<file path="config.mk">
export PLATFORM = asap7
export DESIGN_NAME = mdio_phy_slave
export DESIGN_NICKNAME = d
export VERILOG_FILES = /design/src/rtl/mdio_phy_slave.sv
export SDC_FILE = /design/constraint.sdc
export NUM_CORES = 1
export LEC_CHECK = 0
export BUFFER_PORTS_ARGS = -buffer_cell BUFx2_ASAP7_75t_R
export CAP_MARGIN = 20
export CORE_ASPECT_RATIO = 1.2
export CORE_UTILIZATION = 50
export CORNER = TC
export CTS_CLUSTER_SIZE = 20
export DETAILED_ROUTE_END_ITERATION = 6
export PLACE_DENSITY = 0.71
export SKIP_LAST_GASP = 1
export SLEW_MARGIN = 20
export SYNTH_ARGS = -nofsm -noshare
export SYNTH_HDL_FRONTEND = slang
export SYNTH_SLANG_ARGS = --single-unit
</file>
<file path="constraint.sdc">
# times in ps, capacitances in fF
create_clock -name clk -period 597 [get_ports clk]
set_input_delay 59.7 -clock clk [delete_from_list [all_inputs] [get_ports clk]]
set_output_delay 59.7 -clock clk [all_outputs]
set_load 1 [all_outputs]
</file>
<file path="src/rtl/mdio_phy_slave.sv">
// Clause 22 MDIO management slave clocked by MDC; decodes frames to one PHY address.
// Optional MDIO_PREAMBLE_SUPPRESS_EN: after a good frame, accept the next one after a 1-bit preamble.
module mdio_phy_slave #(
  parameter int unsigned PREAMBLE_LEN = 32,
  parameter logic [4:0]  DEF_PHY_ADDR = 5'd0
) (
  input  logic        clk,
  input  logic        rst_n,
  input  logic        mdi,
  output logic        mdo,
  output logic        mdo_en,
  input  logic [4:0]  phy_addr,
  input  logic        phy_addr_ovr,
  output logic [4:0]  reg_addr,
  output logic        reg_rd_en,
  input  logic [15:0] reg_rdata,
  output logic        reg_wr_en,
  output logic [15:0] reg_wdata,
  output logic        frame_err
);

  localparam logic [3:0] S_PRE   = 4'd0;
  localparam logic [3:0] S_ST    = 4'd1;
  localparam logic [3:0] S_OP    = 4'd2;
  localparam logic [3:0] S_PHYAD = 4'd3;
  localparam logic [3:0] S_REGAD = 4'd4;
  localparam logic [3:0] S_TA    = 4'd5;
  localparam logic [3:0] S_WDATA = 4'd6;
  localparam logic [3:0] S_RDATA = 4'd7;
  localparam logic [3:0] S_SKIP  = 4'd8;

  localparam logic [5:0] PRE_LEN = 6'(PREAMBLE_LEN);

  logic [3:0]  state_q, state_d;
  logic [5:0]  pre_cnt_q, pre_cnt_d;
  logic [4:0]  bit_cnt_q, bit_cnt_d;
  logic [1:0]  op_q, op_d;
  logic [3:0]  phy_q, phy_d;
  logic        ta_q, ta_d;
  logic [14:0] wsh_q, wsh_d;
  logic [15:0] rsh_q, rsh_d;
  logic        mdo_q, mdo_d;
  logic        mdo_en_q, mdo_en_d;
  logic [4:0]  reg_addr_q, reg_addr_d;
  logic        reg_rd_en_q, reg_rd_en_d;
  logic        reg_wr_en_q, reg_wr_en_d;
  logic [15:0] reg_wdata_q, reg_wdata_d;
  logic        frame_err_q, frame_err_d;

  logic [4:0]  sel_addr;
  logic [4:0]  phy_full;
  logic        is_read;
  logic [5:0]  pre_need;

  assign sel_addr = phy_addr_ovr ? phy_addr : DEF_PHY_ADDR;
  assign phy_full = {phy_q, mdi};
  assign is_read  = (op_q == 2'b10);

`ifdef MDIO_PREAMBLE_SUPPRESS_EN
  logic sup_q;
  logic frame_ok;
  logic addr_miss;

  assign frame_ok  = ((state_q == S_WDATA) && (bit_cnt_q == 5'd15)) ||
                     ((state_q == S_RDATA) && (bit_cnt_q == 5'd0));
  assign addr_miss = (state_q == S_PHYAD) && (bit_cnt_q == 5'd4) && (phy_full != sel_addr);
  assign pre_need  = sup_q ? 6'd1 : PRE_LEN;

  // Any error or foreign frame re-arms the full preamble requirement.
  always_ff @(posedge clk) begin
    if (!rst_n) begin
      sup_q <= 1'b0;
    end else if (frame_err_d || addr_miss) begin
      sup_q <= 1'b0;
    end else if (frame_ok) begin
      sup_q <= 1'b1;
    end
  end
`else
  assign pre_need = PRE_LEN;
`endif

  always_comb begin
    state_d     = state_q;
    pre_cnt_d   = pre_cnt_q;
    bit_cnt_d   = bit_cnt_q;
    op_d        = op_q;
    phy_d       = phy_q;
    ta_d        = ta_q;
    wsh_d       = wsh_q;
    rsh_d       = rsh_q;
    mdo_d       = mdo_q;
    mdo_en_d    = mdo_en_q;
    reg_addr_d  = reg_addr_q;
    reg_rd_en_d = 1'b0;
    reg_wr_en_d = 1'b0;
    reg_wdata_d = reg_wdata_q;
    frame_err_d = 1'b0;

    case (state_q)
      S_PRE: begin
        if (mdi) begin
          if (pre_cnt_q < PRE_LEN) pre_cnt_d = pre_cnt_q + 6'd1;
        end else if (pre_cnt_q >= pre_need) begin
          // This 0 is the first start bit.
          state_d   = S_ST;
          pre_cnt_d = 6'd0;
        end else begin
          pre_cnt_d = 6'd0;
        end
      end

      S_ST: begin
        if (mdi) begin
          state_d   = S_OP;
          bit_cnt_d = 5'd0;
        end else begin
          frame_err_d = 1'b1;
          state_d     = S_PRE;
          pre_cnt_d   = 6'd0;
        end
      end

      S_OP: begin
        op_d = {op_q[0], mdi};
        if (bit_cnt_q == 5'd1) begin
          if ((op_d == 2'b10) || (op_d == 2'b01)) begin
            state_d   = S_PHYAD;
            bit_cnt_d = 5'd0;
          end else begin
            frame_err_d = 1'b1;
            state_d     = S_SKIP;
            bit_cnt_d   = 5'd27;
          end
        end else begin
          bit_cnt_d = bit_cnt_q + 5'd1;
        end
      end

      S_PHYAD: begin
        phy_d = {phy_q[2:0], mdi};
        if (bit_cnt_q == 5'd4) begin
          if (phy_full == sel_addr) begin
            state_d   = S_REGAD;
            bit_cnt_d = 5'd0;
          end else begin
            state_d   = S_SKIP;
            bit_cnt_d = 5'd22;
          end
        end else begin
          bit_cnt_d = bit_cnt_q + 5'd1;
        end
      end

      S_REGAD: begin
        reg_addr_d = {reg_addr_q[3:0], mdi};
        if (bit_cnt_q == 5'd4) begin
          reg_rd_en_d = is_read;
          state_d     = S_TA;
          bit_cnt_d   = 5'd0;
        end else begin
          bit_cnt_d = bit_cnt_q + 5'd1;
        end
      end

      S_TA: begin
        if (is_read) begin
          // Bank answers one cycle after the strobe; the slave owns the line from here.
          if (bit_cnt_q == 5'd0) begin
            rsh_d     = reg_rdata;
            mdo_en_d  = 1'b1;
            mdo_d     = 1'b0;
            bit_cnt_d = 5'd1;
          end else begin
            mdo_d     = rsh_q[15];
            rsh_d     = {rsh_q[14:0], 1'b0};
            state_d   = S_RDATA;
            bit_cnt_d = 5'd15;
          end
        end else begin
          if (bit_cnt_q == 5'd0) begin
            ta_d      = mdi;
            bit_cnt_d = 5'd1;
          end else if ({ta_q, mdi} == 2'b10) begin
            state_d   = S_WDATA;
            bit_cnt_d = 5'd0;
          end else begin
            frame_err_d = 1'b1;
            state_d     = S_SKIP;
            bit_cnt_d   = 5'd15;
          end
        end
      end

      S_WDATA: begin
        wsh_d = {wsh_q[13:0], mdi};
        if (bit_cnt_q == 5'd15) begin
          reg_wdata_d = {wsh_q, mdi};
          reg_wr_en_d = 1'b1;
          state_d     = S_PRE;
          pre_cnt_d   = 6'd0;
        end else begin
          bit_cnt_d = bit_cnt_q + 5'd1;
        end
      end

      S_RDATA: begin
        if (bit_cnt_q == 5'd0) begin
          mdo_en_d  = 1'b0;
          mdo_d     = 1'b0;
          state_d   = S_PRE;
          pre_cnt_d = 6'd0;
        end else begin
          mdo_d     = rsh_q[15];
          rsh_d     = {rsh_q[14:0], 1'b0};
          bit_cnt_d = bit_cnt_q - 5'd1;
        end
      end

      S_SKIP: begin
        if (bit_cnt_q == 5'd0) begin
          state_d   = S_PRE;
          pre_cnt_d = 6'd0;
        end else begin
          bit_cnt_d = bit_cnt_q - 5'd1;
        end
      end

      default: begin
        state_d   = S_PRE;
        pre_cnt_d = 6'd0;
      end
    endcase
  end

  always_ff @(posedge clk) begin
    if (!rst_n) begin
      state_q     <= S_PRE;
      pre_cnt_q   <= 6'd0;
      bit_cnt_q   <= 5'd0;
      op_q        <= 2'b00;
      phy_q       <= 4'd0;
      ta_q        <= 1'b0;
      wsh_q       <= 15'd0;
      rsh_q       <= 16'd0;
      mdo_q       <= 1'b0;
      mdo_en_q    <= 1'b0;
      reg_addr_q  <= 5'd0;
      reg_rd_en_q <= 1'b0;
      reg_wr_en_q <= 1'b0;
      reg_wdata_q <= 16'd0;
      frame_err_q <= 1'b0;
    end else begin
      state_q     <= state_d;
      pre_cnt_q   <= pre_cnt_d;
      bit_cnt_q   <= bit_cnt_d;
      op_q        <= op_d;
      phy_q       <= phy_d;
      ta_q        <= ta_d;
      wsh_q       <= wsh_d;
      rsh_q       <= rsh_d;
      mdo_q       <= mdo_d;
      mdo_en_q    <= mdo_en_d;
      reg_addr_q  <= reg_addr_d;
      reg_rd_en_q <= reg_rd_en_d;
      reg_wr_en_q <= reg_wr_en_d;
      reg_wdata_q <= reg_wdata_d;
      frame_err_q <= frame_err_d;
    end
  end

  assign mdo       = mdo_q;
  assign mdo_en    = mdo_en_q;
  assign reg_addr  = reg_addr_q;
  assign reg_rd_en = reg_rd_en_q;
  assign reg_wr_en = reg_wr_en_q;
  assign reg_wdata = reg_wdata_q;
  assign frame_err = frame_err_q;

endmodule

</file>
* Word level (Yosys, flattened, before mapping)
Index checks and enable logic that the tools add are counted.
** Storage, ports and cells
- Output and inout bits :: 26
- Input port bits :: 25
- Word-level logic and storage cells :: 126
- Bits in registers :: 79
** Cells by class
- Magnitude comparators :: 2
- Reduce and logical (&&, ||, !) cells :: 17
- Equality and inequality tests :: 33
- Bitwise logic cells :: 2
- Multiplexer cells :: 54
- $add $sub $neg :: 3
** Operators with widths (count)
- 2-to-1 mux 4 bit :: 16
- 2-to-1 mux 5 bit :: 10
- 2-to-1 mux 16 bit :: 3
- one-hot mux 5 bit (7 select lines) :: 1
- one-hot mux 16 bit (2 select lines) :: 1
- one-hot mux 4 bit (8 select lines) :: 1
- 2-to-1 mux 6 bit :: 5
- inequality test 2 bit, second input constant :: 15
- one-hot mux 6 bit (5 select lines) :: 1
- equality test 4 x 3 -> 1 bit, second input constant :: 4
- 2-to-1 mux 1 bit :: 12
- AND reduction 3 bit :: 3
- equality test 4 x 2 -> 1 bit, second input constant :: 2
- AND reduction 4 bit :: 2
- AND reduction 8 bit :: 1
- nonzero test 7 bit :: 1
- adder 6 x 1 -> 6 bit, second input constant :: 1
- equality test 2 bit, second input constant :: 3
- >= comparator 6 bit, second input constant :: 1
- < comparator 6 bit, second input constant :: 1
- AND reduction 2 bit :: 3
- adder 5 x 1 -> 5 bit, second input constant :: 1
- equality test 5 x 1 -> 1 bit, second input constant :: 1
- equality test 5 x 3 -> 1 bit, second input constant :: 1
- other kinds (19) :: 21

* Logic depth before layout (Yosys ltp)
Gate-level depths: netlist (run 1).
- Word-level depth :: 5
- Mapped depth :: 8
- Gate-level depth less buffers :: 6

* Least setup slack after synthesis (run 1)
OpenSTA, ideal clock, no wires.
- Path kind :: flip-flop to flip-flop
- From :: register bit_cnt_q[2]
- To :: register pre_cnt_q[3]
- Arrival time :: 283.3 ps
- Path buffers :: 0
- Setup slack :: 296.9 ps
- Cell stages (with the launch flop) :: 7
- Clock period less this slack :: 300.1 ps
- Required time :: 580.2 ps
- Library setup time :: 16.8 ps
- Cell sequence :: DFFHQNx1 -> INVx1 -> OR3x2 -> OA21x2 -> OR5x2 -> XOR2x2 -> AND2x2
** On the way
- Cells in the longest elaborated chain, start to end :: 3
- Elaborated cells between the ends (all ways) :: 5
- Those cells by class :: eq/ne: 3; reduce/logical: 2
** RTL lines
- start: declaration :: line 36 : logic [4:0] bit_cnt_q, bit_cnt_d;
- start signal: assignment :: line 256 : bit_cnt_q <= bit_cnt_d;
- equality test 5 x 4 -> 1 bit / zero test 5 bit (equally long branches) :: line 197, 208, 221
- inequality test 2 bit (no line) / inequality test 2 x 1 -> 1 bit (equally long branches)
- AND reduction 5 bit (no line) (*)
- end signal: assignment :: line 255 : pre_cnt_q <= pre_cnt_d;
- end: declaration :: line 35 : logic [5:0] pre_cnt_q, pre_cnt_d;
Every way passes the cells marked *; elsewhere a longest branch is shown, timed or not.
A chain may end at the register's enable or synchronous reset.

* Worst setup path after layout (run 1)
- From :: register state_q[1]
- To :: register bit_cnt_q[1]
** On the way
- Cells in the longest elaborated chain, start to end :: 4
- Elaborated cells between the ends (all ways) :: 15
- Those cells by class :: eq/ne: 11; mux: 1; reduce/logical: 3
** RTL lines
- start: declaration :: line 34 : logic [3:0] state_q, state_d;
- start signal: assignment :: line 254 : state_q <= state_d;
- equality test 4 bit / equality test 4 x 3 -> 1 bit (equally long branches) :: line 100 : case (state_q)
- OR reduction 2 bit (no line)
- nonzero test 7 bit (no line) / inequality test 2 bit (equally long branches)
- AND reduction 4 bit (no line)
Parallel ways exist; a longest one is shown, timed or not.

==> impl_metrics.tcl, run 1 <==
set metrics [dict create \
    status "finished, final reports clean" \
    hold_violations 0 \
    postCtsSetupRepairBufs 0 \
    min_from "reg_rdata[0]" \
    yosys.area.top_type "DFFHQNx1" \
    die_w_um 12.1 \
    drtIter0Drc 149 \
    setup_viol 0 \
    synth.distinct_cells 39 \
    path_max_fanout 32 \
    layout_common_cells "DFFHQNx1 (79), OA211x2 (72), INVx1 (65), NAND2x1 (51), BUFx2 (50)" \
    nFillCells 658 \
    drt-total-wl_um 1040 \
    cp_num_buf_inv 0 \
    ios 51 \
    drcViolationCount 0 \
    num_antenna_cells 0 \
    critical_path_class "reg -> reg" \
    wl_per_cell_um 1.72 \
    fin_skew_ps 3.74 \
    syn_inst 486 \
    r2r_setup_slack_ps 167 \
    clockPowerShare_pct 22.7 \
    cts_tree "built" \
    ys_async_sr_fraction_pct 0 \
    r2r_start "state_q[1]" \
    crit_family "simple AND/OR/NAND/NOR gates" \
    final.period_utilization_pct 71.9 \
    area_delta_synth_final_pct 9.19 \
    p_sw_share_pct 36.7 \
    coreArea_um2 119 \
    synth_seq_cells 79 \
    grt_max_degree 75 \
    path_clk_slew_ps 25 \
    synth.cell_area_um2 60.9 \
    power.internal_mw 0.342 \
    slowest_delay_ps 95 \
    wirelength_m2_um 394 \
    synth_fp_nets 511 \
    rows 44 \
    grt_pass1_wl_um 1720 \
    ctsHoldBuffers 0 \
    cp-start-kind "flip-flop" \
    r2r_cells 6 \
    combPwrFrac_pct 39.0 \
    seq_area_um2 23.0 \
    place_hpwl_um 738 \
    drive_above_1_share_pct 37.6 \
    power_switching_mw 0.198 \
    whs_ps 34.4 \
    hold_path_class "in -> reg" \
    rsz0062_at_grt "no" \
    worst_r2r_endpoint "bit_cnt_q[1]" \
    drt-pass1-iter-count 4 \
    powerDensity_nw_per_um2 8120 \
    ys_seq_area_share_pct 37.8 \
    endpoint_kind "flip-flop" \
    clock_latency_ps 64 \
    ant_nets 0 \
    synth-main-ff-cell "DFFHQNx1" \
    p_seq_share_pct 38.3 \
    wl_m4_um 75 \
    gp_congestion 0.569 \
    chipHeight_um 14.1 \
    leakagePower_nw 62.8 \
    worst_slew_pin_slew_ps 220 \
    slew_headroom_pct 31.3 \
    vias 4272 \
    final_common_cell "DFFHQNx1" \
    maxCapViolations 0 \
    nets 539 \
    viasPerCell 7.04 \
    cts_resized 0 \
    syn_area_per_cell_um2 0.125 \
    setup_tns_ps 0 \
    cts_buffers 9 \
    slowest_stage "DFFHQNx1" \
    root_buffer "BUFx4" \
    crit_start "state_q[1]" \
    multiInputGateArea_um2 31.9 \
    netlist.area_leader.share_pct 37.8 \
    cts_buffer_depth 2 \
    path_cells "OR2x2 > NOR2x2 > AND3x2 > NOR3x1 > AND2x2 > AO221x1" \
    cts_max_level 3 \
    track_usage_pct 7.54 \
    dieArea_um2 170 \
    synth_area_leaders "DFFHQNx1 (38%), OA211x2 (14%), NAND2x1 (7.3%)" \
    report.final.slew_viol_count 0 \
    clock_sink_count 79 \
    wl_m3_um 527 \
    yosys_warnings 1 \
    worstPathRequired_ps 657 \
    port-buffer-count 50 \
    cp.arrival_ps 489 \
    grt_overflow_total 0 \
    period_minus_slack_ps 430 \
    max_freq_mhz 2330 \
    hold_depth 3 \
    whs_endpoint "rsh_q[0]" \
    grt_pass1_vias 3976 \
    ir_worst_vdd_mv 2.37 \
    initial_utilization_pct 51.1 \
]
-- flip-flops by register name (all words and copies together) (netlist names), 2 cells and up --
name and cells:
wsh_q 15, reg_addr 5, pre_cnt_q 6, op_q 2
bit_cnt_q 5, phy_q 4, rsh_q 16, state_q 4
reg_wdata 16
-- worst min-delay path: stages --
cell	delay, ps
BUFx2	15
AO32x1	21
AND2x2	18
-- through the flow --
stage | total power, mW | util [%] | std cells | instance area (um^2) | setup slack [ps]
floorplan | 0.417 | - | 486 | 60.9 | 297
global placement | 0.421 | 53.7 | 589 | 64.0 | 177
detailed placement | 0.422 | 53.9 | 591 | 64.3 | 176
CTS | 0.540 | 55.8 | 607 | 66.5 | 170
global route | 0.557 | 55.8 | 607 | 66.5 | 148
finish | 0.540 | 55.8 | 607 | 66.5 | 167
-- synthesized netlist by cell type (6+ instances only) --
cell type,count
AND2x2,12
NOR2x1,19
OR3x1,32
BUFx2,27
AND3x1,6
AO21x1,26
OAI21x1,9
OR2x2,7
OA21x2,13
DFFHQNx1,79
OR4x1,7
INVx1,65
OA211x2,72
AND4x1,6
NAND2x1,51
-- metal layers --
metal	GRT usage (%)	vias up	share of wire, %
M1	-	1745	-
M2	16.2	2258	38
M3	15.4	220	51
M4	2.06	49	7.2
M5	3.02	0	4.2
M6	0	0	0
M7	0	-	0
-- area by class of cell --
cell class / count / share of cell area, %
repair buffers: 52 / 5.92
flip-flops and latches: 79 / 34.6
multi-input cells: 307 / 48.0
inverters: 65 / 4.27
clock buffers: 11 / 2.70
clock inverters: 5 / 0.614
well taps: 88 / 3.86
-- kinds of logic (layout without fill, tap and decap cells) --
| family | count (synthesis) | count (layout) | synth area share [%] |
|---|---|---|---|
| simple gates | 161 | 161 | 24.6 |
| flops | 79 | 79 | 37.8 |
| buf+inv | 100 | 133 | 9.76 |
| xor+xnor | 9 | 9 | 2.39 |
| compound gates | 137 | 137 | 25.4 |
-- worst max-delay path by stage --
stage | end | slack, ps | cells after the start
after floorplan | pre_cnt_q[3] | 297 | 6
after global placement | rsh_q[0] | 177 | 6
after detailed placement | bit_cnt_q[1] | 176 | 6
after CTS | bit_cnt_q[1] | 170 | 6
after global routing | bit_cnt_q[1] | 148 | 6
final | bit_cnt_q[1] | 167 | 6
-- power by group through the flow --
| stage | clock, mW | sequential (mW) | combinational (mW) |
|---|---|---|---|
| 2_1_floorplan | 0 | 0.202 | 0.215 |
| 3_3_place_gp | 0 | 0.213 | 0.207 |
| 6_report | 0.123 | 0.207 | 0.211 |
| 5_1_grt | 0.128 | 0.208 | 0.221 |
| 3_5_place_dp | 0 | 0.214 | 0.209 |
| 4_1_cts | 0.123 | 0.207 | 0.210 |
(Power assumes the default switching activity.)
==> inputs of run 2 (changes only) <==
clock period = 410 ps   (was 597 ps; I/O delays follow)
==> impl_metrics.tcl, run 2 (same netlist as run 1, synthesis figures left out) <==
set metrics [dict create \
    drt-total-wl_um 1080 \
    grt_max_degree 56 \
    report.final.slew_viol_count 0 \
    setup_tns_ps 0 \
    leakagePower_nw 63.7 \
    root_buffer "BUFx4" \
    drcViolationCount 0 \
    postCtsSetupRepairBufs 0 \
    final.period_utilization_pct 85.8 \
    path_max_fanout 31 \
    fin_skew_ps 4.31 \
    slew_headroom_pct 47.2 \
    rows 44 \
    die_w_um 12.1 \
    cts_tree "built" \
    hold_path_class "in -> reg" \
    wl_per_cell_um 1.76 \
    chipHeight_um 14.1 \
    ant_nets 0 \
    clockPowerShare_pct 23.3 \
    grt_overflow_total 0 \
    coreArea_um2 119 \
    drtIter0Drc 141 \
    maxCapViolations 0 \
    ctsHoldBuffers 0 \
    status "finished, final reports clean" \
    crit_start "state_q[1]" \
    clock_sink_count 79 \
    nets 545 \
    period_minus_slack_ps 352 \
    cts_max_level 3 \
    max_freq_mhz 2840 \
    final_common_cell "DFFHQNx1" \
    track_usage_pct 7.91 \
    hold_violations 0 \
    setup_viol 0 \
    layout_common_cells "DFFHQNx1 (79), OA211x2 (72), INVx1 (65), NAND2x1 (51), BUFx2 (50)" \
    cp.arrival_ps 413 \
    rsz0062_at_grt "no" \
    cts_resized 0 \
    worst_slack_ps 58.2 \
    cp-start-kind "flip-flop" \
    grt_pass1_wl_um 1790 \
    pre_cts_slack_ps 66.9 \
    ir_worst_vdd_mv 4.65 \
    r2r_start "state_q[1]" \
    cts_buffer_depth 2 \
    drt-pass1-iter-count 4 \
    powerDensity_nw_per_um2 11900 \
    power_switching_mw 0.290 \
    min_from "reg_rdata[0]" \
    place_hpwl_um 772 \
    ios 51 \
    power.internal_mw 0.512 \
    num_antenna_cells 0 \
    initial_utilization_pct 51.1 \
    nFillCells 656 \
    vias 4305 \
    drive_above_1_share_pct 38.3 \
    critical_path_class "reg -> reg" \
    path_clk_slew_ps 26 \
    viasPerCell 7.02 \
    clock_latency_ps 64 \
    p_sw_share_pct 36.1 \
    worstPathRequired_ps 471 \
    port-buffer-count 50 \
    combPwrFrac_pct 39.8 \
    grt_pass1_vias 4060 \
    p_seq_share_pct 37.0 \
    dieArea_um2 170 \
    worst_slew_pin_slew_ps 169 \
    cts_buffers 9 \
    area_delta_synth_final_pct 10.5 \
    gp_congestion 0.597 \
    endpoint_kind "flip-flop" \
]
==> run 2: cell types whose count changed in the layout (fill, tap and decap cells not counted) <==
| cell | previous run | this run |
|---|---|---|
| BUFx3 | 0 | 7 |
| CKINVDCx5p33 | 0 | 1 |
| INVx3 | 4 | 3 |
| INVx6 | 1 | 0 |
| BUFx6f | 2 | 1 |
| BUFx10 | 0 | 1 |
==> run 2: worst max-delay path: stages, from the launching register on <==
cell and delay [ps]:
DFFHQNx1 86, OR2x2 63, OR3x1 32, AND2x2 71, NOR2x1 26, AO21x1 27
OA211x2 32
==> run 2: cell type report <==
cell class | count | area (um^2) | area share [%]
Multi-Input combinational cell | 307 | 31.9 | 47.4
Clock buffer | 12 | 2.00 | 2.97
Inverter | 65 | 2.84 | 4.22
Clock inverter | 4 | 0.539 | 0.801
Sequential cell | 79 | 23.0 | 34.2
Timing Repair Buffer | 58 | 4.40 | 6.54
Tap cell | 88 | 2.57 | 3.81
==> run 2: metrics by stage <==
stage                     hold slack (ps)  cells  instance area, um^2  total power, mW  util (%)
after CTS                            13.2    613                 67.3            0.804      56.4
after floorplan                      53.8    486                 60.9            0.608         -
after global routing                 10.5    613                 67.3            0.828      56.4
final                                14.0    613                 67.3            0.802      56.4
after detailed placement             58.4    597                 64.8            0.623      54.3
after global placement               58.2    597                 64.8            0.621      54.3
==> run 2: metal layers <==
layer / share of wire, % / up-vias / wire length, um / track usage, %
M7: 0 / - / 0 / 0
M6: 0 / 0 / 0 / 0
M5: 3.9 / 0 / 42 / 2.80
M4: 7.5 / 49 / 81 / 2.51
M3: 51 / 214 / 549 / 16.5
M2: 37 / 2284 / 404 / 16.6
M1: - / 1758 / - / -
==> run 2: power by group through the flow <==
stage | combinational, mW | clock [mW] | sequential (mW)
3_3_place_gp | 0.315 | 0 | 0.306
4_1_cts | 0.318 | 0.189 | 0.296
6_report | 0.319 | 0.187 | 0.296
3_5_place_dp | 0.317 | 0 | 0.307
2_1_floorplan | 0.313 | 0 | 0.295
5_1_grt | 0.334 | 0.196 | 0.298
==> run 2: worst paths after layout <==
kind                  endpoint  slack (ps)  cells past startpoint
setup / recovery      rsh_q[4]          58                      6
hold / removal        rsh_q[0]          14                      3
setup reg to reg      rsh_q[4]          58                      6
hold reg to reg   pre_cnt_q[5]          59                      1
==> inputs of run 3 (changes only) <==
clock period = 344 ps   (was 410 ps; I/O delays follow)
==> impl_metrics.tcl, run 3 (same netlist as run 1, synthesis figures left out) <==
set metrics [dict create \
    status "finished, final reports clean" \
    grt_max_degree 43 \
    critical_path_class "reg -> reg" \
    grt_pass1_vias 4088 \
    drcViolationCount 0 \
    cts_buffers 9 \
    report.final.slew_viol_count 0 \
    cts_max_level 3 \
    ios 51 \
    coreArea_um2 119 \
    fin_skew_ps 4.76 \
    powerDensity_nw_per_um2 13600 \
    slowest_stage "DFFHQNx1" \
    maxCapViolations 0 \
    setup_tns_ps 0 \
    wirelength_m2_um 406 \
    nets 552 \
    chipHeight_um 14.1 \
    grt_pass1_wl_um 1750 \
    clock_sink_count 79 \
    p_seq_share_pct 38.3 \
    ant_nets 0 \
    path_clk_slew_ps 25 \
    vias 4347 \
    hold_path_class "in -> reg" \
    gp_congestion 0.575 \
    pre_cts_slack_ps 26.1 \
    crit_family "simple AND/OR/NAND/NOR gates" \
    drtIter0Drc 111 \
    combPwrFrac_pct 43.9 \
    final_cell_area_um2 67.1 \
    cts_tree "built" \
    root_buffer "BUFx4" \
    max_freq_mhz 3130 \
    cts_resized 0 \
    whs_endpoint "rsh_q[0]" \
    num_antenna_cells 0 \
    area_delta_synth_final_pct 10.1 \
    rows 44 \
    worst_slew_pin_slew_ps 116 \
    worstPathRequired_ps 405 \
    leakagePower_nw 63.6 \
    wl_m4_um 81 \
    postCtsSetupRepairBufs 0 \
    dpl-instance-area_um2 65.5 \
    final_util_pct 56.2 \
    power.internal_mw 0.563 \
    final.period_utilization_pct 92.7 \
    wl_per_cell_um 1.73 \
    ctsHoldBuffers 0 \
    die_w_um 12.1 \
    track_usage_pct 7.69 \
    worst_slack_ps 25.0 \
    hold_depth 3 \
    cp-start-kind "flip-flop" \
    period_minus_slack_ps 319 \
    endpoint_kind "flip-flop" \
    setup_viol 0 \
    power_switching_mw 0.350 \
    hold_violations 0 \
    cp_num_buf_inv 2 \
    initial_utilization_pct 51.1 \
    drive_above_1_share_pct 39.1 \
    ir_worst_vdd_mv 4.44 \
    layout_common_cells "DFFHQNx1 (79), OA211x2 (72), INVx1 (65), NAND2x1 (51), BUFx2 (50)" \
    place_hpwl_um 786 \
    path_cells "OR4x2 > INVx1 > AND3x2 > BUFx3 > NAND2x1 > OA211x2" \
    port-buffer-count 50 \
    clockPowerShare_pct 17.8 \
    final_common_cell "DFFHQNx1" \
    min_from "reg_rdata[0]" \
    worst_r2r_endpoint "reg_wdata[1]" \
    p_sw_share_pct 38.4 \
    cts_buffer_depth 2 \
    nFillCells 645 \
    r2r_start "bit_cnt_q[0]" \
    path_max_fanout 30 \
    wl_m3_um 548 \
    r2r_cells 6 \
    viasPerCell 7.01 \
    grt_overflow_total 0 \
    drt-pass1-iter-count 4 \
    clock_latency_ps 65 \
    rsz0062_at_grt "no" \
    r2r_setup_slack_ps 25 \
    slowest_delay_ps 88 \
    drt-total-wl_um 1070 \
    slew_headroom_pct 63.6 \
    cp.arrival_ps 380 \
    dieArea_um2 170 \
]
==> run 3: cell types whose count changed in the layout (fill, tap and decap cells not counted) <==
cell	change
BUFx10	-1
BUFx24	-2
BUFx3	+5
BUFx4f	+1
BUFx6f	+2
CKINVDCx5p33	-1
INVx5	+2
INVx6	+1
==> run 3: worst register-to-register path: stages, from the launching register on <==
cell	delay (ps)
DFFHQNx1	88
OR4x2	65
INVx1	16
AND3x2	36
BUFx3	48
NAND2x1	25
OA211x2	38
==> run 3: routing by layer <==
| metal | vias up | share of wire, % | GRT usage, % |
|---|---|---|---|
| M1 | 1772 | - | - |
| M2 | 2327 | 38 | 16.3 |
| M3 | 204 | 51 | 16.2 |
| M4 | 44 | 7.5 | 2.13 |
| M5 | 0 | 3.5 | 2.78 |
| M6 | 0 | 0 | 0 |
| M7 | - | 0 | 0 |
==> run 3: how the worst max path moves through the flow <==
stage | startpoint | to | depth (start not counted)
floorplan | bit_cnt_q[2] | pre_cnt_q[3] | 6
global placement | bit_cnt_q[0] | pre_cnt_q[3] | 5
detailed placement | bit_cnt_q[0] | pre_cnt_q[3] | 5
CTS | bit_cnt_q[0] | pre_cnt_q[3] | 5
global route | bit_cnt_q[0] | reg_wdata[1] | 6
finish | bit_cnt_q[0] | reg_wdata[1] | 6
==> run 3: power groups by stage <==
stage / combinational, mW / sequential [mW] / clock, mW
finish: 0.401 / 0.350 / 0.163
global route: 0.418 / 0.352 / 0.173
CTS: 0.399 / 0.349 / 0.167
detailed placement: 0.397 / 0.362 / 0
global placement: 0.395 / 0.361 / 0
floorplan: 0.373 / 0.351 / 0
==> run 3: per-stage QoR <==
stage	power, mW	hold slack (ps)	instances
2_1_floorplan	0.724	53.8	486
3_3_place_gp	0.756	57.7	604
3_5_place_dp	0.759	58.4	604
4_1_cts	0.915	6.56	620
5_1_grt	0.942	5.14	620
6_report	0.913	7.77	620
==> run 3: area by class of cell <==
| class | instances | area [um^2] | share of cell area [%] |
|---|---|---|---|
| flip-flops and latches | 79 | 23.0 | 34.3 |
| well taps | 88 | 2.57 | 3.82 |
| repair buffers | 65 | 5.13 | 7.65 |
| inverters | 65 | 2.84 | 4.24 |
| multi-input cells | 307 | 31.9 | 47.6 |
| clock inverters | 6 | 0.539 | 0.804 |
| clock buffers | 10 | 1.04 | 1.54 |
